This design was run with a modified .lib file in place of the original IHP SG13G2 PDK's. Gate delays, capacitances and power were changed (see the excerpt below), so these are not the results of the original IHP SG13G2. The PDK's .lef, .gds and wire RC files are unchanged.

[src/rtl/register_access_controller_if.sv]
// Bundle of the byte-stream, register-file and transmitter signals around
// register_access_controller.
//   master : the controller side (drives address/strobes/tx, receives bytes)
//   slave  : the environment side (byte source, register file, transmitter)
interface register_access_controller_if #(
  parameter int unsigned DATA_WIDTH    = 8,
  parameter int unsigned ADDRESS_WIDTH = 4
);
  logic [DATA_WIDTH-1:0]    rx_data;
  logic                     rx_data_valid;
  logic [ADDRESS_WIDTH-1:0] address;
  logic                     write_enable;
  logic [DATA_WIDTH-1:0]    write_data;
  logic                     read_enable;
  logic [DATA_WIDTH-1:0]    read_data;
  logic                     read_data_valid;
  logic [DATA_WIDTH-1:0]    tx_data;
  logic                     tx_data_valid;
  logic                     tx_busy;
  logic                     frame_error;

  modport master (
    input  rx_data, rx_data_valid, read_data, read_data_valid, tx_busy,
    output address, write_enable, write_data, read_enable,
           tx_data, tx_data_valid, frame_error
  );

  modport slave (
    output rx_data, rx_data_valid, read_data, read_data_valid, tx_busy,
    input  address, write_enable, write_data, read_enable,
           tx_data, tx_data_valid, frame_error
  );
endinterface

[src/rtl/register_access_controller.sv]
// Decodes a received byte stream into register-file accesses.
//   Write frame : WRITE_COMMAND, address, data  -> one-cycle write_enable
//   Read frame  : READ_COMMAND, address         -> one-cycle read_enable, then
//                 the returned read_data is forwarded to the transmitter.
// Ports:
//   clk    - rising-edge clock
//   reset  - asynchronous active-low reset
//   bus    - master modport of register_access_controller_if carrying the
//            rx byte stream, register-file strobes/data and tx handshake.
// All outputs come straight from registers.
module register_access_controller #(
  parameter int unsigned           DATA_WIDTH    = 8,
  parameter int unsigned           ADDRESS_WIDTH = 4,
  parameter logic [DATA_WIDTH-1:0] WRITE_COMMAND = 8'hAA,
  parameter logic [DATA_WIDTH-1:0] READ_COMMAND  = 8'hBB
) (
  input logic                          clk,
  input logic                          reset,
  register_access_controller_if.master bus
);

  localparam int unsigned      CNT_W       = 3;
  // Last READ_WAIT count at which read_data_valid is still accepted.
  localparam logic [CNT_W-1:0] TIMEOUT_CNT = CNT_W'(4);

  typedef enum logic [2:0] {
    IDLE,
    WRITE_ADDRESS,
    WRITE_DATA,
    READ_ADDRESS,
    READ_WAIT,
    SEND
  } state_e;

  state_e                   state_q, state_d;
  logic [ADDRESS_WIDTH-1:0] address_q, address_d;
  logic [DATA_WIDTH-1:0]    write_data_q, write_data_d;
  logic [DATA_WIDTH-1:0]    tx_data_q, tx_data_d;
  logic [CNT_W-1:0]         cnt_q, cnt_d;
  logic                     write_enable_q, write_enable_d;
  logic                     read_enable_q, read_enable_d;
  logic                     tx_data_valid_q, tx_data_valid_d;
  logic                     frame_error_q, frame_error_d;

  // State and output registers.
  always_ff @(posedge clk or negedge reset) begin
    if (!reset) begin
      state_q         <= IDLE;
      address_q       <= '0;
      write_data_q    <= '0;
      tx_data_q       <= '0;
      cnt_q           <= '0;
      write_enable_q  <= 1'b0;
      read_enable_q   <= 1'b0;
      tx_data_valid_q <= 1'b0;
      frame_error_q   <= 1'b0;
    end else begin
      state_q         <= state_d;
      address_q       <= address_d;
      write_data_q    <= write_data_d;
      tx_data_q       <= tx_data_d;
      cnt_q           <= cnt_d;
      write_enable_q  <= write_enable_d;
      read_enable_q   <= read_enable_d;
      tx_data_valid_q <= tx_data_valid_d;
      frame_error_q   <= frame_error_d;
    end
  end

  // Frame decoding, next state and next register values.
  always_comb begin
    state_d         = state_q;
    address_d       = address_q;
    write_data_d    = write_data_q;
    tx_data_d       = tx_data_q;
    cnt_d           = cnt_q;
    write_enable_d  = 1'b0;
    read_enable_d   = 1'b0;
    tx_data_valid_d = 1'b0;
    frame_error_d   = 1'b0;

    unique case (state_q)
      IDLE: begin
        if (bus.rx_data_valid) begin
          if (bus.rx_data == WRITE_COMMAND) begin
            state_d = WRITE_ADDRESS;
          end else if (bus.rx_data == READ_COMMAND) begin
            state_d = READ_ADDRESS;
          end
        end
      end

      WRITE_ADDRESS: begin
        if (bus.rx_data_valid) begin
          address_d = bus.rx_data[ADDRESS_WIDTH-1:0];
          state_d   = WRITE_DATA;
        end
      end

      WRITE_DATA: begin
        if (bus.rx_data_valid) begin
          write_data_d   = bus.rx_data;
          write_enable_d = 1'b1;
          state_d        = IDLE;
        end
      end

      READ_ADDRESS: begin
        if (bus.rx_data_valid) begin
          address_d     = bus.rx_data[ADDRESS_WIDTH-1:0];
          read_enable_d = 1'b1;
          cnt_d         = '0;
          state_d       = READ_WAIT;
        end
      end

      // Bytes arriving here are dropped and flagged; a late response times out.
      READ_WAIT: begin
        frame_error_d = bus.rx_data_valid;
        if (bus.read_data_valid) begin
          tx_data_d = bus.read_data;
          state_d   = SEND;
        end else if (cnt_q == TIMEOUT_CNT) begin
          frame_error_d = 1'b1;
          state_d       = IDLE;
        end else begin
          cnt_d = CNT_W'(cnt_q + 1'b1);
        end
      end

      SEND: begin
        frame_error_d = bus.rx_data_valid;
        if (!bus.tx_busy) begin
          tx_data_valid_d = 1'b1;
          state_d         = IDLE;
        end
      end

      default: state_d = IDLE;
    endcase
  end

  assign bus.address       = address_q;
  assign bus.write_enable  = write_enable_q;
  assign bus.write_data    = write_data_q;
  assign bus.read_enable   = read_enable_q;
  assign bus.tx_data       = tx_data_q;
  assign bus.tx_data_valid = tx_data_valid_q;
  assign bus.frame_error   = frame_error_q;

endmodule

[src/flat_wrapper.sv]
// flat-port wrapper written by rule: the top's interface ports become plain ports
module register_access_controller_flat 
#(
  parameter int unsigned           DATA_WIDTH    = 8,
  parameter int unsigned           ADDRESS_WIDTH = 4,
  parameter logic [DATA_WIDTH-1:0] WRITE_COMMAND = 8'hAA,
  parameter logic [DATA_WIDTH-1:0] READ_COMMAND  = 8'hBB
)
  (clk, reset, bus_rx_data, bus_rx_data_valid, bus_read_data, bus_read_data_valid, bus_tx_busy, bus_address, bus_write_enable, bus_write_data, bus_read_enable, bus_tx_data, bus_tx_data_valid, bus_frame_error);
  register_access_controller_if #(.DATA_WIDTH(DATA_WIDTH), .ADDRESS_WIDTH(ADDRESS_WIDTH)) bus_i ();
  input logic clk;
  input logic reset;
  input wire logic [$bits(bus_i.rx_data)-1:0] bus_rx_data;
  input wire logic [$bits(bus_i.rx_data_valid)-1:0] bus_rx_data_valid;
  input wire logic [$bits(bus_i.read_data)-1:0] bus_read_data;
  input wire logic [$bits(bus_i.read_data_valid)-1:0] bus_read_data_valid;
  input wire logic [$bits(bus_i.tx_busy)-1:0] bus_tx_busy;
  output wire logic [$bits(bus_i.address)-1:0] bus_address;
  output wire logic [$bits(bus_i.write_enable)-1:0] bus_write_enable;
  output wire logic [$bits(bus_i.write_data)-1:0] bus_write_data;
  output wire logic [$bits(bus_i.read_enable)-1:0] bus_read_enable;
  output wire logic [$bits(bus_i.tx_data)-1:0] bus_tx_data;
  output wire logic [$bits(bus_i.tx_data_valid)-1:0] bus_tx_data_valid;
  output wire logic [$bits(bus_i.frame_error)-1:0] bus_frame_error;
  assign bus_i.rx_data = bus_rx_data;
  assign bus_i.rx_data_valid = bus_rx_data_valid;
  assign bus_i.read_data = bus_read_data;
  assign bus_i.read_data_valid = bus_read_data_valid;
  assign bus_i.tx_busy = bus_tx_busy;
  assign bus_address = bus_i.address;
  assign bus_write_enable = bus_i.write_enable;
  assign bus_write_data = bus_i.write_data;
  assign bus_read_enable = bus_i.read_enable;
  assign bus_tx_data = bus_i.tx_data;
  assign bus_tx_data_valid = bus_i.tx_data_valid;
  assign bus_frame_error = bus_i.frame_error;
  register_access_controller #(.DATA_WIDTH(DATA_WIDTH), .ADDRESS_WIDTH(ADDRESS_WIDTH), .WRITE_COMMAND(WRITE_COMMAND), .READ_COMMAND(READ_COMMAND)) u_core (.clk(clk), .reset(reset), .bus(bus_i));
endmodule
[config.mk]
export PLATFORM = ihp-sg13g2
export DESIGN_NAME = register_access_controller_flat
export DESIGN_NICKNAME = d
export VERILOG_FILES = /design/src/rtl/register_access_controller_if.sv /design/src/rtl/register_access_controller.sv /design/src/flat_wrapper.sv
export SDC_FILE = /design/constraint.sdc
export NUM_CORES = 1
export LEC_CHECK = 0
export BUFFER_PORTS_ARGS = -buffer_cell sg13g2_buf_2
export CORE_MARGIN = 20
export CORE_UTILIZATION = 54
export CTS_CLUSTER_DIAMETER = 60
export DETAILED_ROUTE_END_ITERATION = 8
export LIB_FILES = /design/modified/sg13g2_stdcell_typ_1p20V_25C.lib
export PLACE_DENSITY = 0.9
export SLEW_MARGIN = 30
export SYNTH_ARGS = -nofsm -noshare
export SYNTH_HDL_FRONTEND = slang
export SYNTH_SLANG_ARGS = --single-unit
[constraint.sdc]
create_clock -name clk -period 2.3 [get_ports clk]
set_input_delay 0.23 -clock clk [delete_from_list [all_inputs] [get_ports clk]]
set_output_delay 0.23 -clock clk [all_outputs]
set_load 0.005 [all_outputs]
[ihp-sg13g2_excerpts/config.mk]
# Some lines of ihp-sg13g2/config.mk
# A value set with ?= is a default, which the design's own settings replace.
export DONT_USE_CELLS += \
sg13g2_lgcp_1 \
sg13g2_sighold \
sg13g2_slgcp_1 \
sg13g2_dfrbp_2
export MIN_ROUTING_LAYER    ?= Metal2
export MAX_ROUTING_LAYER    ?= Metal5
[ihp-sg13g2_excerpts/tech.lef]
# Some lines of ihp-sg13g2/lef/sg13g2_tech.lef
LAYER Metal1
  TYPE ROUTING ;
  DIRECTION HORIZONTAL ;
  PITCH 0.42 ;
  WIDTH 0.16 ;
END Metal1
LAYER Metal2
  TYPE ROUTING ;
  DIRECTION VERTICAL ;
  PITCH 0.48 ;
  WIDTH 0.20 ;
END Metal2
LAYER Metal3
  TYPE ROUTING ;
  DIRECTION HORIZONTAL ;
  PITCH 0.42 ;
  WIDTH 0.20 ;
END Metal3
LAYER Metal4
  TYPE ROUTING ;
  DIRECTION VERTICAL ;
  PITCH 0.48 ;
  WIDTH 0.20 ;
END Metal4
LAYER Metal5
  TYPE ROUTING ;
  DIRECTION HORIZONTAL ;
  PITCH 0.42 ;
  WIDTH 0.20 ;
END Metal5
# Some lines of ihp-sg13g2/lef/sg13g2_stdcell.lef
SITE CoreSite
  CLASS CORE ;
  SIZE 0.48 BY 3.78 ;
END CoreSite
[ihp-sg13g2_excerpts/setRC.tcl]
# Some lines of ihp-sg13g2/setRC.tcl
# Resistance in kohm and capacitance in pF, per um of wire. Final timing uses extracted values instead.
set_layer_rc -layer Metal2 -resistance 2.53519E-03 -capacitance 1.69121E-04
set_layer_rc -layer Metal3 -resistance 1.54329E-03 -capacitance 1.82832E-04
set_layer_rc -layer Metal4 -resistance 6.31424E-04 -capacitance 1.66454E-04
set_layer_rc -layer Metal5 -resistance 6.84051E-04 -capacitance 8.57431E-05
set_wire_rc -signal -resistance 2.07259E-03 -capacitance 1.73072E-04
set_wire_rc -clock -resistance 2.48603E-03 -capacitance 1.44812E-04
[ihp-sg13g2_excerpts/modified/cells.lib]
/* modified .lib: these are not the original PDK's values */
/* An excerpt, not the whole library; the values are the modified ones that the flow read. Cells:
   for some kinds of gate, the type with the most total area after synthesis of the first run. Some
   cells of the worst setup path after layout of the first run are included. Delay tables are given
   for some arcs of that path, cut to the rows and columns near its slews and loads. Of an arc's
   conditions, only those that set its delay on the path are kept. The other tables are samples, cut
   to their first index points. Everything else is left out. */
/* /design/modified/sg13g2_stdcell_typ_1p20V_25C.lib (modified) */
library (sg13g2_stdcell_typ_1p20V_25C) {
  delay_model : table_lookup;
  capacitive_load_unit (1,pf);
  leakage_power_unit : "1pW";
  time_unit : "1ns";
  voltage_unit : "1V";
  nom_voltage : 1.2;
  power_lut_template (POWER_7x7ds1) {
    variable_1 : input_transition_time;
    variable_2 : total_output_net_capacitance;
  }
  lu_table_template (TIMING_DELAY_7x7ds1) {
    variable_1 : input_net_transition;
    variable_2 : total_output_net_capacitance;
  }
  power_lut_template (passive_POWER_7x1ds1) {
    variable_1 : input_transition_time;
  }
  cell (sg13g2_a21oi_2) {
    area : 14.5152;
    cell_leakage_power : 164.841;
    pin (Y) {
      direction : "output";
      function : "!((A1*A2)+B1)";
      timing () {
        related_pin : "A1";
        timing_sense : negative_unate;
        timing_type : combinational;
        cell_rise (TIMING_DELAY_7x7ds1) {
          index_1 ("0.0186, 0.0966, 0.174");
          index_2 ("0.001, 0.0468");
          values ( \
            "0.0708641, 0.296343", \
            "0.111715, 0.350082", \
            "0.133198, 0.395115" \
          );
        }
      }
    }
    pin (A1) {
      direction : "input";
      capacitance : 0.00732443;
      rise_capacitance : 0.00725522;
      fall_capacitance : 0.00739363;
    }
    pin (A2) {
      direction : "input";
      capacitance : 0.00766115;
      rise_capacitance : 0.00777591;
      fall_capacitance : 0.00754639;
    }
    pin (B1) {
      direction : "input";
      capacitance : 0.00710654;
      rise_capacitance : 0.00728488;
      fall_capacitance : 0.00692819;
    }
  }
  cell (sg13g2_and2_1) {
    area : 9.072;
    cell_leakage_power : 136.234;
    pin (X) {
      direction : "output";
      function : "(A*B)";
      timing () {
        related_pin : "A";
        timing_sense : positive_unate;
        timing_type : combinational;
        cell_rise (TIMING_DELAY_7x7ds1) {
          index_1 ("0.0186, 0.0966, 0.174");
          index_2 ("0.001, 0.0234, 0.039");
          values ( \
            "0.0828719, 0.168853, 0.223481", \
            "0.123109, 0.210306, 0.26484", \
            "0.149514, 0.237744, 0.29256" \
          );
        }
      }
    }
    pin (A) {
      direction : "input";
      capacitance : 0.00233916;
      rise_capacitance : 0.00234082;
      fall_capacitance : 0.00233748;
    }
    pin (B) {
      direction : "input";
      capacitance : 0.00233323;
      rise_capacitance : 0.00238234;
      fall_capacitance : 0.00228412;
    }
  }
  cell (sg13g2_buf_1) {
    area : 7.2576;
    pin (X) {
      direction : "output";
      function : "A";
      timing () {
        related_pin : "A";
        timing_sense : positive_unate;
        timing_type : combinational;
        cell_rise (TIMING_DELAY_7x7ds1) {
          index_1 ("0.3294, 0.6408");
          index_2 ("0.039, 0.0648, 0.108");
          values ( \
            "0.258495, 0.333687, 0.45972", \
            "0.306723, 0.381819, 0.507384" \
          );
        }
      }
    }
    pin (A) {
      direction : "input";
      capacitance : 0.00244446;
      rise_capacitance : 0.00247615;
      fall_capacitance : 0.00241277;
    }
  }
  cell (sg13g2_buf_2) {
    area : 9.072;
    cell_leakage_power : 90.7725;
    pin (X) {
      direction : "output";
      function : "A";
    }
    pin (A) {
      direction : "input";
      capacitance : 0.0028288;
      rise_capacitance : 0.00287604;
      fall_capacitance : 0.00278156;
    }
  }
  cell (sg13g2_dfrbpq_1) {
    area : 48.9888;
    cell_leakage_power : 433.939;
    pin (Q) {
      direction : "output";
      function : "IQ";
      timing () {
        related_pin : "CLK";
        timing_sense : non_unate;
        timing_type : rising_edge;
        cell_rise (TIMING_DELAY_7x7ds1) {
          index_1 ("0.0186, 0.0966");
          index_2 ("0.0234, 0.039, 0.0648");
          values ( \
            "0.248143, 0.296657, 0.377151", \
            "0.290866, 0.33951, 0.419604" \
          );
        }
      }
    }
    pin (CLK) {
      direction : "input";
      capacitance : 0.00354519;
      rise_capacitance : 0.00380077;
      fall_capacitance : 0.00324701;
      internal_power () {
        rise_power (passive_POWER_7x1ds1) {
          index_1 ("0.0186, 0.0966");
          values ( \
            "0.0115991, 0.0111935" \
          );
        }
      }
    }
    pin (D) {
      direction : "input";
      capacitance : 0.00181711;
      rise_capacitance : 0.0018042;
      fall_capacitance : 0.00183004;
    }
    pin (RESET_B) {
      direction : "input";
      capacitance : 0.00651092;
      rise_capacitance : 0.00652364;
      fall_capacitance : 0.00650033;
    }
    ff (IQ,IQN) {
      clear : "RESET_B'";
      clocked_on : "CLK";
      next_state : "D";
    }
  }
  cell (sg13g2_inv_1) {
    area : 5.4432;
    cell_leakage_power : 36.5419;
    pin (Y) {
      direction : "output";
      function : "!(A)";
      timing () {
        related_pin : "A";
        timing_sense : negative_unate;
        timing_type : combinational;
        cell_fall (TIMING_DELAY_7x7ds1) {
          index_1 ("0.0966, 0.174, 0.3294");
          index_2 ("0.001, 0.0234");
          values ( \
            "0.0408747, 0.121385", \
            "0.051919, 0.156452", \
            "0.0658871, 0.208925" \
          );
        }
      }
    }
    pin (A) {
      direction : "input";
      capacitance : 0.00338359;
      rise_capacitance : 0.00344466;
      fall_capacitance : 0.00332254;
    }
  }
  cell (sg13g2_mux2_1) {
    area : 18.144;
    cell_leakage_power : 236.485;
    pin (X) {
      direction : "output";
      function : "(!S*A0)+(S*A1)";
      timing () {
        related_pin : "S";
        timing_sense : negative_unate;
        timing_type : combinational;
        when : "(A0 * !A1)";
        cell_fall (TIMING_DELAY_7x7ds1) {
          index_1 ("0.174, 0.3294, 0.6408");
          index_2 ("0.001, 0.0234");
          values ( \
            "0.216458, 0.290251", \
            "0.250636, 0.324535", \
            "0.300627, 0.374553" \
          );
        }
      }
      internal_power () {
        related_pin : "S";
        rise_power (POWER_7x7ds1) {
          index_1 ("0.0186, 0.0966");
          index_2 ("0.001, 0.0234");
          values ( \
            "0.00626297, 0.00652559", \
            "0.00619995, 0.00644924" \
          );
        }
      }
    }
    pin (A0) {
      direction : "input";
      capacitance : 0.00286397;
      rise_capacitance : 0.0029077;
      fall_capacitance : 0.00282022;
    }
    pin (A1) {
      direction : "input";
      capacitance : 0.00297115;
      rise_capacitance : 0.00301471;
      fall_capacitance : 0.00292759;
    }
    pin (S) {
      direction : "input";
      capacitance : 0.00520182;
      rise_capacitance : 0.00524949;
      fall_capacitance : 0.00515415;
    }
  }
  cell (sg13g2_nand3_1) {
    area : 9.072;
    cell_leakage_power : 49.6953;
    pin (Y) {
      direction : "output";
      function : "!(A*B*C)";
      timing () {
        related_pin : "A";
        timing_sense : negative_unate;
        timing_type : combinational;
        cell_rise (TIMING_DELAY_7x7ds1) {
          index_1 ("0.0186, 0.0966, 0.174");
          index_2 ("0.001, 0.0234");
          values ( \
            "0.0425269, 0.148383", \
            "0.0818284, 0.219731", \
            "0.101331, 0.276428" \
          );
        }
      }
    }
    pin (A) {
      direction : "input";
      capacitance : 0.0025054;
      rise_capacitance : 0.00253669;
      fall_capacitance : 0.00247411;
    }
    pin (B) {
      direction : "input";
      capacitance : 0.00261826;
      rise_capacitance : 0.00270997;
      fall_capacitance : 0.00252654;
    }
    pin (C) {
      direction : "input";
      capacitance : 0.00259188;
      rise_capacitance : 0.00269722;
      fall_capacitance : 0.00248654;
    }
  }
  cell (sg13g2_nor2_1) {
    area : 7.2576;
    cell_leakage_power : 91.2159;
    pin (Y) {
      direction : "output";
      function : "!(A+B)";
      internal_power () {
        related_pin : "B";
        rise_power (POWER_7x7ds1) {
          index_1 ("0.0186, 0.0966");
          index_2 ("0.001, 0.0234, 0.039");
          values ( \
            "0.00148145, 0.00175854, 0.0017602", \
            "0.00142613, 0.00159055, 0.00161411" \
          );
        }
      }
    }
    pin (A) {
      direction : "input";
      capacitance : 0.00328393;
      rise_capacitance : 0.00325315;
      fall_capacitance : 0.00331471;
    }
    pin (B) {
      direction : "input";
      capacitance : 0.00315258;
      rise_capacitance : 0.00323219;
      fall_capacitance : 0.00307297;
    }
  }
  cell (sg13g2_nor4_1) {
    area : 10.8864;
    pin (Y) {
      direction : "output";
      function : "!(A+B+C+D)";
      timing () {
        related_pin : "C";
        timing_sense : negative_unate;
        timing_type : combinational;
        cell_rise (TIMING_DELAY_7x7ds1) {
          index_1 ("0.0186, 0.0966");
          index_2 ("0.001, 0.0234");
          values ( \
            "0.102513, 0.382775", \
            "0.127644, 0.409906" \
          );
        }
      }
    }
    pin (A) {
      direction : "input";
      capacitance : 0.00322569;
      rise_capacitance : 0.00318859;
      fall_capacitance : 0.00326278;
    }
    pin (B) {
      direction : "input";
      capacitance : 0.00324324;
      rise_capacitance : 0.00323338;
      fall_capacitance : 0.00325309;
    }
    pin (C) {
      direction : "input";
      capacitance : 0.00321012;
      rise_capacitance : 0.00322506;
      fall_capacitance : 0.00319516;
    }
    pin (D) {
      direction : "input";
      capacitance : 0.0030592;
      rise_capacitance : 0.00315842;
      fall_capacitance : 0.00295999;
    }
  }
  cell (sg13g2_o21ai_1) {
    area : 9.072;
    cell_leakage_power : 86.1152;
    pin (Y) {
      direction : "output";
      function : "!((A1+A2)*B1)";
      timing () {
        related_pin : "A1";
        timing_sense : negative_unate;
        timing_type : combinational;
        cell_rise (TIMING_DELAY_7x7ds1) {
          index_1 ("0.0186, 0.0966, 0.174");
          index_2 ("0.001, 0.0234");
          values ( \
            "0.113631, 0.380166", \
            "0.162092, 0.435254", \
            "0.193603, 0.4824" \
          );
        }
      }
    }
    pin (A1) {
      direction : "input";
      capacitance : 0.00377614;
      rise_capacitance : 0.00387988;
      fall_capacitance : 0.00367239;
    }
    pin (A2) {
      direction : "input";
      capacitance : 0.00374147;
      rise_capacitance : 0.00395084;
      fall_capacitance : 0.0035321;
    }
    pin (B1) {
      direction : "input";
      capacitance : 0.00359479;
      rise_capacitance : 0.00369557;
      fall_capacitance : 0.003494;
    }
  }
  cell (sg13g2_or4_1) {
    area : 14.5152;
    cell_leakage_power : 63.2956;
    pin (X) {
      direction : "output";
      function : "(A+B+C+D)";
      timing () {
        related_pin : "A";
        timing_sense : positive_unate;
        timing_type : combinational;
        cell_rise (TIMING_DELAY_7x7ds1) {
          index_1 ("0.0186, 0.0966");
          index_2 ("0.001, 0.0234");
          values ( \
            "0.128345, 0.260663", \
            "0.210197, 0.342224" \
          );
        }
      }
    }
    pin (A) {
      direction : "input";
      capacitance : 0.00282076;
      rise_capacitance : 0.00283511;
      fall_capacitance : 0.0028064;
    }
    pin (B) {
      direction : "input";
      capacitance : 0.00272189;
      rise_capacitance : 0.00276015;
      fall_capacitance : 0.00268365;
    }
    pin (C) {
      direction : "input";
      capacitance : 0.00268619;
      rise_capacitance : 0.00274175;
      fall_capacitance : 0.00263063;
    }
    pin (D) {
      direction : "input";
      capacitance : 0.0025967;
      rise_capacitance : 0.00271036;
      fall_capacitance : 0.00248303;
    }
  }
  cell (sg13g2_xnor2_1) {
    area : 14.5152;
    cell_leakage_power : 107.122;
    pin (Y) {
      direction : "output";
      function : "!(A^B)";
      timing () {
        related_pin : "A";
        timing_sense : non_unate;
        timing_type : combinational;
        cell_rise (TIMING_DELAY_7x7ds1) {
          index_1 ("0.0186, 0.0966");
          index_2 ("0.001, 0.0234");
          values ( \
            "0.097369, 0.333683", \
            "0.146669, 0.391264" \
          );
        }
      }
    }
    pin (A) {
      direction : "input";
      capacitance : 0.00584666;
      rise_capacitance : 0.00588118;
      fall_capacitance : 0.00581214;
    }
    pin (B) {
      direction : "input";
      capacitance : 0.00529184;
      rise_capacitance : 0.00531399;
      fall_capacitance : 0.00526969;
    }
  }
}
The following results are with the modified .lib, not the original.
# After elaboration in Yosys (flattened, before gate mapping)
# Index checks and enable logic that the tools add are counted.
# op_classes
div	0
n_shift	0
n_mul	0
bitwise_logic	0
n_mux	21
order_cmp	0
reduce_logical	8
add_sub_neg	1
n_eq_ne	17
# op_table
op	n
2-to-1 mux 3 bit	11
case mux 3 bit (6 select lines)	1
equality test 8 bit (second input constant)	2
!= test 2 bit (second input constant)	7
equality test 3 bit (second input constant)	3
2-to-1 mux 1 bit	7
AND reduction 7 bit	1
equality test 3 x 2 -> 1 bit (second input constant)	2
case mux 3 bit (2 select lines)	1
AND reduction 2 bit	3
AND reduction 4 bit	1
adder 3 x 1 -> 3 bit (second input constant)	1
equality test 3 x 1 -> 1 bit (second input constant)	1
logical NOT 3 bit	1
!= test 3 x 1 -> 1 bit (second input constant)	1
!= test 3 x 2 -> 1 bit (second input constant)	1
case mux 1 bit (2 select lines)	1
nonzero test 2 bit	1
OR reduction 2 bit	1
# totals
inputBits	21
latch_bits	0
word_cells	56
ramBits	0
memories	0
output_inout_bits	24
romBits	0
reg_bits	30

# Logic depth before layout (Yosys ltp)
# Gate-level depths: netlist of the first run.
# logic_depth
word_depth	5
depth_mapped	5
depth_no_buf	4

# Worst setup path after synthesis of the first run
# Ideal clock, no wire load.
# synth_timing
path_kind	register -> register
start	register u_core.state_q[1]
end	register u_core.state_q[0]
n_path_buf	0
t_required_ns	2.138
slack_ns	1.055
t_arrival_ns	1.082
path_stages_with_launch	5
period_less_slack_ns	1.245
setup_ns	0.162
cell_sequence	dfrbpq_1 -> nand3b_1 -> a21oi_2 -> or4_1 -> o21ai_1
# synth_via
elab_chain_len	3
elab_cells_between_ends	15
cone_classes	eq/ne: 12; mux: 1; reduce/logical: 2
# synth_rtl
item	line_no	text
start: declaration	register_access_controller.sv:35	state_e state_q, state_d;
start signal: assignment	register_access_controller.sv:58	state_q <= state_d;
equality test 3 bit (tied with other cells)	register_access_controller.sv:82	unique case (state_q)
!= test 3 x 2 -> 1 bit (no source line) (tied with other cells)	--	
AND reduction 7 bit (no source line)	--	
# Several ways; a longest one is shown, not always the timed one.
# A chain may end at the register's enable or synchronous reset.

# Worst setup path in the final report of the first run
# layout_timing
start	register u_core.state_q[1]
end	register u_core.write_data_q[7] (netlist: u_core.bus.write_data[7])
# layout_via
elab_chain_len	2
# layout_rtl
item	line_no	text
equality test 3 x 2 -> 1 bit	register_access_controller.sv:82	
AND reduction 2 bit (no source line)	--	
end signal: assignment	register_access_controller.sv:60	write_data_q <= write_data_d;
end: declaration	register_access_controller.sv:37	logic [DATA_WIDTH-1:0] write_data_q, write_data_d;
# Every way passes these cells.

# Use of the excerpt's cells after synthesis of the first run
# synth_cell_usage
cell	n	total_area_um2
dfrbpq_1	30	1469.7
mux2_1	20	362.9
nor2_1	8	58.1
nand3_1	5	45.4
xnor2_1	3	43.5
and2_1	3	27.2
o21ai_1	3	27.2
inv_1	4	21.8
nor4_1	2	21.8
buf_2	2	18.1
a21oi_2	1	14.5
or4_1	1	14.5
buf_1	1	7.3
other types (9)	22	210.5
all cells	105	2342.4

# Worst setup path after layout of the first run, arc by arc
# Loads are pin plus wire capacitance. Wire resistance can move a delay away from a plain table lookup.
# layout_path_start
path_kind	register -> register
launch_clk_at_ns	0.2470
# layout_path_arcs
cell	arc	edge_in_out	input_wire_delay_ns	input_slew_ns	fanout	load_pF	arc_delay_ns	out_arrival_ns
dfrbpq_1	CLK->Q	rise->rise	0.0000	0.0559	8	0.0324	0.2964	0.5435
inv_1	A->Y	rise->fall	0.0001	0.1532	2	0.0085	0.0817	0.6253
nor4_1	C->Y	fall->rise	0.0001	0.0572	4	0.0209	0.3642	0.9896
buf_1	A->X	rise->rise	0.0002	0.4136	6	0.0434	0.2841	1.2739
mux2_1	S->X	rise->fall	0.0002	0.1920	1	0.0048	0.2330	1.5071
# layout_path_end
t_arrival_ns	1.5072
t_required_ns	2.4187
slack_ns	0.9116

The following results are with the modified .lib, not the original.
==> impl_metrics.tcl, run 1 <==
set metrics [dict create \
    hold_buffers 0 \
    min_period_ps 1390 \
    viasPerCell 6.12 \
    power.leakage_nw 59.9 \
    power_density_nw_per_um2 586 \
    dp_slack_ps 881 \
    grt_pass1_wl_um 6800 \
    synthDominantCellAreaShare_pct 62.7 \
    hpwl_um 3750 \
    synth-main-ff-cell "dfrbpq_1" \
    placed_area_um2 2760 \
    crit_type "reg -> reg" \
    n_antenna_cell 0 \
    combPwrFrac_pct 21.2 \
    wl_um 4610 \
    grt_overflow 0 \
    wl_per_cell_um 28.3 \
    num_rows 16 \
    slowest_stage "nor4_1" \
    die_h_um 106 \
    io_pins 45 \
    synth.distinct_cells 22 \
    seq_area_frac_synth_pct 62.7 \
    avgSynthCellArea_um2 22.3 \
    ys_ff_latch 30 \
    syn-instance-count 105 \
    fanout_violations 0 \
    vias 997 \
    startpoint_type "flip-flop" \
    path_cells "inv_1, nor4_1, buf_1, mux2_1" \
    nets 184 \
    die_area_um2 11200 \
    netlist_area_um2 2340 \
    switchingPower_mw 0.397 \
    syn2layout_area_growth_pct 21.8 \
    synth.net_count 126 \
    fill_cells 181 \
    antenna_found_initial 0 \
    finalMaxSlewViolations 0 \
    dr_wl_metal3_um 2010 \
    synthTopCellsByArea "dfrbpq_1 63%, mux2_1 15%, nor2_1 2.5%" \
    multi_input_area_um2 826 \
    clk_pin_slew_ps 60 \
    numCtsBuffers 9 \
    first_global_vias 1012 \
    required_ps 2420 \
    pwr-share-seq_pct 67.8 \
    clock-root-buffer "buf_2" \
    tap_cells 0 \
    portBuffers 44 \
    synth.most_common_cell "dfrbpq_1" \
    first_pass_iters 4 \
    cp-end-kind "flip-flop" \
    die_w_um 106 \
    synth.largest_area_cell "dfrbpq_1" \
    start_util_pct 59.3 \
    fin_crit_sh_pct 60.4 \
    internal_power_mw 1.27 \
    fmax_ghz 0.720 \
    drive_gt1_share_pct 33.7 \
    power_mw 1.67 \
    clk_path_buf_depth 2 \
    p_clk_share_pct 11.0 \
    rsz0062_at_grt "no" \
    crit_family "buffers and inverters" \
    path_buf_inv 2 \
    cts_tree "done" \
    hold_path_class "in -> reg" \
    setup_slack_ps 912 \
    wl_metal2_um 2460 \
    coreArea_um2 3950 \
    cts_setup_buffers 0 \
    drc 0 \
    hold_violations 0 \
    antenna_left 0 \
    setup_tns_ps 0 \
    crit_fanout 8 \
    dr_wl_metal4_um 137 \
    skew_ps 5.51 \
    worst_pin_slew_ps 414 \
    p_sw_share_pct 23.8 \
    first_iter_violations 93 \
    slew_headroom_pct 83.5 \
    h-tree-depth 3 \
    clock_sinks 30 \
    grtUsageTotal_pct 6.00 \
    clk_latency_ps 250 \
    ir_drop_v 0.00328 \
    ff_latch_area_um2 1470 \
    cts_resized 0 \
    fin_area_um2 2850 \
    setup_viol 0 \
    yosys-top-cells-count "30 x dfrbpq_1, 20 x mux2_1, 8 x nor2_1" \
    yosys_warnings 1 \
    outcome "finished clean" \
    cp.arrival_ps 1510 \
    grt_max_degree 9 \
    cap_violations 0 \
    gp_congestion 0.489 \
    slowest_delay_ps 360 \
]
[kinds of logic (layout without fill, tap and decap cells)]
family / after synthesis / in the layout / share of synthesized area [%]
DFF: 30 / 30 / 62.7
muxes: 20 / 20 / 15.5
and+or+nand+nor: 40 / 40 / 15.7
buffers and inverters: 7 / 65 / 2.01
xor gates and xnor gates: 3 / 3 / 1.86
AOI/OAI and AO/OA: 5 / 5 / 2.17
[registers in the layout, indices dropped and copies added (netlist names)]
name,count
u_core.bus.tx_data_valid,1
u_core.bus.write_data,8
u_core.bus.write_enable,1
u_core.cnt_q,3
u_core.bus.frame_error,1
u_core.bus.tx_data,8
u_core.bus.read_enable,1
u_core.bus.address,4
u_core.state_q,3
[worst reg2reg max path, stage delays in order (launching register included)]
cell	delay, ps
dfrbpq_1	300
inv_1	80
nor4_1	360
buf_1	280
mux2_1	230
[path summary, 6_finish.rpt]
path                                        from                        to  slack [ps]  depth (start not counted)
max                            u_core.state_q[1]  u_core.bus.write_data[7]         910                          4
min                             bus_read_data[1]     u_core.bus.tx_data[1]         180                          2
max reg2reg                    u_core.state_q[1]  u_core.bus.write_data[7]         910                          4
min reg2reg                u_core.bus.tx_data[2]     u_core.bus.tx_data[2]         370                          1
max in group asynchronous                  reset     u_core.bus.tx_data[5]        1500                          3
min in group asynchronous                  reset  u_core.bus.write_data[5]         200                          1
[cell usage in the layout (no fill, tap or decap), types with 4 or more instances in the layout]
cell type  netlist  final
buf_2            2     53
dfrbpq_1        30     30
mux2_1          20     20
nor2_1           8      8
inv_1            4      6
buf_1            1      6
nand3_1          5      5
nor2b_1          5      5
nand2_1          4      4
[routing by layer]
metal / track usage, % / share of wire [%] / up-vias
Metal5: 0 / 0 / -
Metal1: - / - / 504
Metal3: 8.99 / 44 / 20
Metal2: 15.7 / 53 / 473
Metal4: 0.222 / 3.0 / 0
[power by group through the flow]
stage	registers, mW	clock network (mW)	logic, mW
after floorplan	1.13	0	0.188
after global placement	1.14	0	0.340
after detailed placement	1.15	0	0.358
after CTS	1.13	0.186	0.363
after global routing	1.15	0.208	0.392
final	1.13	0.184	0.354
[stage by stage]
step	hold slack [ps]	utilization, %	std cells
after floorplan	339	-	105
after global placement	351	69.9	152
after detailed placement	352	69.9	152
after CTS	179	72.2	163
after global routing	157	72.2	163
final	184	72.2	163
[final cells by class]
cell class	count	share of cell area [%]
clock buffers	9	2.86
clock inverters	2	0.382
inverters	4	0.763
multi-input cells	68	28.9
flip-flops and latches	30	51.5
repair buffers	50	15.5
No activity file was read; power rests on OpenSTA's default activity.
==> run 2, diff against run 1 <==
CORE_UTILIZATION = 50   (was 54)
PLACE_DENSITY = 0.85   (was 0.9)
clock period = 1.4 ns   (was 2.3 ns; I/O delays follow)
The following results are with the modified .lib, not the original.
==> run 2 against run 1 <==
  * Flip-flop and latch count stayed put
  * Sequential share of layout area down 0.42 points
  * Sequential power increased by 64%
  * Global-route usage fell by 0.17 points
==> impl_metrics.tcl, run 2 (synthesis gave the netlist of run 1 again) <==
set metrics [dict create \
    tap_cells 0 \
    antenna_found_initial 0 \
    slowest_stage "or4_1" \
    final_cell_mix "55 x buf_2, 29 x dfrbpq_1, 20 x mux2_1, 8 x nor2_1, 7 x buf_1" \
    power_density_nw_per_um2 955 \
    dp_slack_ps -6.19 \
    setup_viol 0 \
    clock_sinks 30 \
    gp_congestion 0.565 \
    syn2layout_area_growth_pct 22.9 \
    fanout_violations 0 \
    vias 998 \
    drc 0 \
    hold_path_class "in -> reg" \
    slowest_delay_ps 360 \
    wl_metal2_um 2340 \
    num_rows 17 \
    hpwl_um 3680 \
    grt_overflow 0 \
    path_buf_inv 0 \
    fin_cells 166 \
    startpoint_type "flip-flop" \
    worst_pin_slew_ps 280 \
    fmax_ghz 0.771 \
    antenna_left 0 \
    cp.arrival_ps 1390 \
    portBuffers 44 \
    cts_setup_buffers 0 \
    min_period_ps 1300 \
    clk_pin_slew_ps 60 \
    die_w_um 108 \
    setup_slack_ps 103 \
    grtUsageTotal_pct 5.83 \
    finalMaxSlewViolations 0 \
    dr_wl_metal4_um 155 \
    placed_cells 155 \
    power_mw 2.75 \
    ir_drop_v 0.00434 \
    grt_max_degree 9 \
    slew_headroom_pct 88.8 \
    wl_per_cell_um 27.4 \
    hold_violations 0 \
    cts_tree "done" \
    crit_family "simple AND/OR/NAND/NOR gates" \
    h-tree-depth 3 \
    cp-end-kind "flip-flop" \
    cap_violations 0 \
    dr_wl_metal3_um 2040 \
    clk_path_buf_depth 2 \
    crit_type "reg -> reg" \
    die_area_um2 11800 \
    grt_pass1_wl_um 7220 \
    first_global_vias 1058 \
    nets 187 \
    first_iter_violations 107 \
    coreArea_um2 4380 \
    skew_ps 9.34 \
    final_common_cell "buf_2" \
    power.leakage_nw 78.7 \
    clock-root-buffer "buf_2" \
    wl_um 4540 \
    hold_buffers 0 \
    viasPerCell 6.01 \
    start_util_pct 53.5 \
    required_ps 1490 \
    fill_cells 209 \
    numCtsBuffers 9 \
    first_pass_iters 4 \
    fin_crit_sh_pct 92.6 \
    rsz0062_at_grt "no" \
    path_cells "nand3b_1, a21oi_2, or4_1, o21ai_1" \
    n_antenna_cell 0 \
    outcome "finished clean" \
    crit_fanout 8 \
    io_pins 45 \
    drive_gt1_share_pct 34.9 \
    clk_latency_ps 250 \
    die_h_um 108 \
]
run 2: changes by cell type in the layout (fill, tap and decap cells not counted), sizes merged:
cell and delta:
buf +3
run 2: final timing paths:
path	startpoint	end	slack, ps	cells past startpoint
worst max-delay path	u_core.state_q[1]	u_core.state_q[0]	100	4
worst min-delay path	bus_read_data[5]	u_core.bus.tx_data[5]	100	2
worst max register to register	u_core.state_q[1]	u_core.state_q[0]	100	4
worst min register to register	u_core.bus.write_data[2]	u_core.bus.write_data[2]	370	1
max in group asynchronous	reset	u_core.bus.tx_data[6]	910	2
min in group asynchronous	reset	u_core.state_q[2]	120	1
run 2: timing repair:
item	4_1_cts	5_1_grt
setup endpoints to repair	0	10
hold endpoints to repair	0	0
gates resized for setup	0	2
run 2: metal layers:
metal	vias up	share of wire, %	global-route usage [%]
Metal1	511	-	-
Metal2	454	52	14.7
Metal3	33	45	9.30
Metal4	0	3.4	0
Metal5	-	0	0
run 2: power by group:
group          total (mW)  switching, mW  internal (mW)
combinational       0.605          0.305          0.300
clock               0.296          0.211         0.0848
sequential           1.85          0.130           1.72
total                2.75          0.646           2.10
run 2: area by class of cell:
class	instances	area (um2)	share of cell area, %
sequential	30	1470	51.1
multi-input combinational	68	826	28.7
timing repair buffer	53	468	16.3
clock buffer	9	81.6	2.84
inverter	4	21.8	0.756
clock inverter	2	10.9	0.378
run 2: worst reg2reg max path, delay by kind of cell (launching register included):
family / cells / stage delay (ps)
compound gates: 2 / 330
flops: 1 / 270
simple gates: 2 / 550
run 2: through the flow:
step / hold slack, ps / util [%] / TNS [ps] / instance area [um2]
floorplan: 249 / - / 0 / 2340
detailed placement: 353 / 63.5 / -6.19 / 2780
global route: 69.6 / 65.7 / 0 / 2880
global placement: 350 / 63.5 / 0 / 2780
CTS: 86.4 / 65.7 / 0 / 2880
finish: 99.1 / 65.7 / 0 / 2880
==> run 3, diff against run 2 <==
==> constraint.sdc (replaced) <==
create_clock -name clk -period 1.4 [get_ports clk]
set_input_delay 0.28 -clock clk [delete_from_list [all_inputs] [get_ports clk]]
set_output_delay 0.28 -clock clk [all_outputs]
set_load 0.005 [all_outputs]
The following results are with the modified .lib, not the original.
==> run 3 against run 2 <==
  * Maximum frequency rose by 1.2%
  * Flip-flop and latch count did not move
  * Core utilization rose by 0.46 points
  * Final cell count rose by 1.8%
  * Global-route usage fell by 0.21 points
  * Total power rose by 0.35%
  * Via count fell by 1.9%
  * Routed wire length rose by 1.8%
  * Critical path type unchanged
  * Largest power group unchanged
==> impl_metrics.tcl, run 3 (synthesis gave the netlist of run 1 again) <==
set metrics [dict create \
    pwr-share-seq_pct 67.0 \
    setup_viol 0 \
    numCtsBuffers 9 \
    nets 190 \
    combPwrFrac_pct 22.0 \
    hold_slack_ps 241 \
    wl_per_cell_um 27.3 \
    finalMaxSlewViolations 0 \
    worstHoldEndpoint "u_core.bus.tx_data[1]" \
    final_common_cell "buf_2" \
    clk_latency_ps 250 \
    required_ps 1510 \
    hpwl_um 3730 \
    gr-usage-metal2_pct 14.2 \
    reg2reg_from "u_core.state_q[1]" \
    tap_cells 0 \
    worst_pin_slew_ps 305 \
    setup_tns_ps 0 \
    min_delay_path_depth 2 \
    hold_path_startpoint "bus_read_data[1]" \
    clock_sinks 30 \
    fmax_ghz 0.780 \
    wl_um 4620 \
    gp_congestion 0.565 \
    viasPerCell 5.79 \
    power_density_nw_per_um2 951 \
    syn2layout_area_growth_pct 23.8 \
    crit_type "reg -> reg" \
    clk_pin_slew_ps 60 \
    clk_path_buf_depth 2 \
    r2r-end "u_core.bus.tx_data[0]" \
    fill_cells 202 \
    top_usage_layer "Metal2" \
    min_period_ps 1280 \
    final_cell_mix "54 x buf_2, 29 x dfrbpq_1, 20 x mux2_1, 11 x buf_1, 8 x nor2_1" \
    first_pass_iters 4 \
    slowest_stage "and2_1" \
    ir_drop_v 0.00465 \
    power.leakage_nw 77.5 \
    clock-root-buffer "buf_2" \
    die_h_um 108 \
    n_antenna_cell 0 \
    r2r_slack_ps 120 \
    die_area_um2 11800 \
    crit_fanout 8 \
    p_clk_share_pct 11.0 \
    first_iter_violations 41 \
    hold_path_class "in -> reg" \
    vias 979 \
    metal4_usage_pct 0 \
    rsz0062_at_grt "no" \
    skew_ps 11.2 \
    drive_gt1_share_pct 33.7 \
    fin_util_pct 66.2 \
    cp.arrival_ps 1400 \
    path_cells "nand2b_1, nor2_1, and2_1, mux2_1" \
    grt_pass1_wl_um 7110 \
    startpoint_type "flip-flop" \
    switchingPower_mw 0.654 \
    portBuffers 44 \
    p_sw_share_pct 23.7 \
    cts_tree "done" \
    r2r_cells 4 \
    grt_overflow 0 \
    fin_crit_sh_pct 91.6 \
    cts_setup_buffers 0 \
    hold_violations 0 \
    hold_buffers 0 \
    cap_violations 0 \
    power_mw 2.76 \
    internal_power_mw 2.10 \
    antenna_left 0 \
    io_pins 45 \
    slowest_delay_ps 310 \
    antenna_found_initial 0 \
    num_rows 17 \
    cp-end-kind "flip-flop" \
    drc 0 \
    fanout_violations 0 \
    grtUsageTotal_pct 5.63 \
    first_global_vias 1044 \
    h-tree-depth 3 \
    die_w_um 108 \
    outcome "finished clean" \
    grt_use_metal3_pct 9.00 \
    grt_max_degree 9 \
    coreArea_um2 4380 \
    start_util_pct 53.5 \
    slew_headroom_pct 87.8 \
]
-- run 3: cell type report --
type / count / area (um2) / share of cell area (%)
inverters: 4 / 21.8 / 0.751
clock buffers: 9 / 81.6 / 2.82
flip-flops and latches: 30 / 1470 / 50.8
multi-input cells: 68 / 826 / 28.5
clock inverters: 2 / 10.9 / 0.375
repair buffers: 56 / 488 / 16.8
-- run 3: worst max path at each step --
stage	endpoint	startpoint	slack, ps	cells past startpoint
floorplan	u_core.state_q[0]	u_core.state_q[1]	160	4
global placement	u_core.state_q[0]	u_core.state_q[1]	60	4
detailed placement	u_core.state_q[0]	u_core.state_q[1]	40	4
CTS	u_core.state_q[0]	u_core.state_q[1]	40	4
global route	u_core.bus.tx_data[0]	u_core.state_q[1]	3	4
finish	u_core.bus.tx_data[0]	u_core.state_q[1]	120	4
-- run 3: worst max-delay path: cells and delay by family (launching register included) --
family,cells,cell delay [ps]
AND/OR/NAND/NOR,3,640
multiplexers,1,250
flip-flops,1,250
-- run 3: timing repair --
action	in CTS	in global routing
gates resized for setup	1	1
pin swaps	1	2
setup endpoints to repair	1	1
-- run 3: through the flow --
step	instances	instance area (um2)	worst slack (ps)
floorplan	105	2340	155
global placement	158	2800	63.0
detailed placement	158	2800	41.8
CTS	169	2900	41.7
global route	169	2900	3.32
finish	169	2900	118
-- run 3: per-layer routing --
metal	wire (um)	part of all wire (%)	vias to the layer above
Metal5	0	0	-
Metal4	70	1.5	0
Metal3	2100	45	15
Metal2	2450	53	450
Metal1	-	-	514
-- run 3: power groups by stage --
stage,logic [mW],registers [mW],clock network [mW]
2_1_floorplan,0.309,1.85,0
3_3_place_gp,0.590,1.85,0
3_5_place_dp,0.610,1.87,0
4_1_cts,0.622,1.85,0.310
5_1_grt,0.679,1.88,0.337
6_report,0.606,1.85,0.304
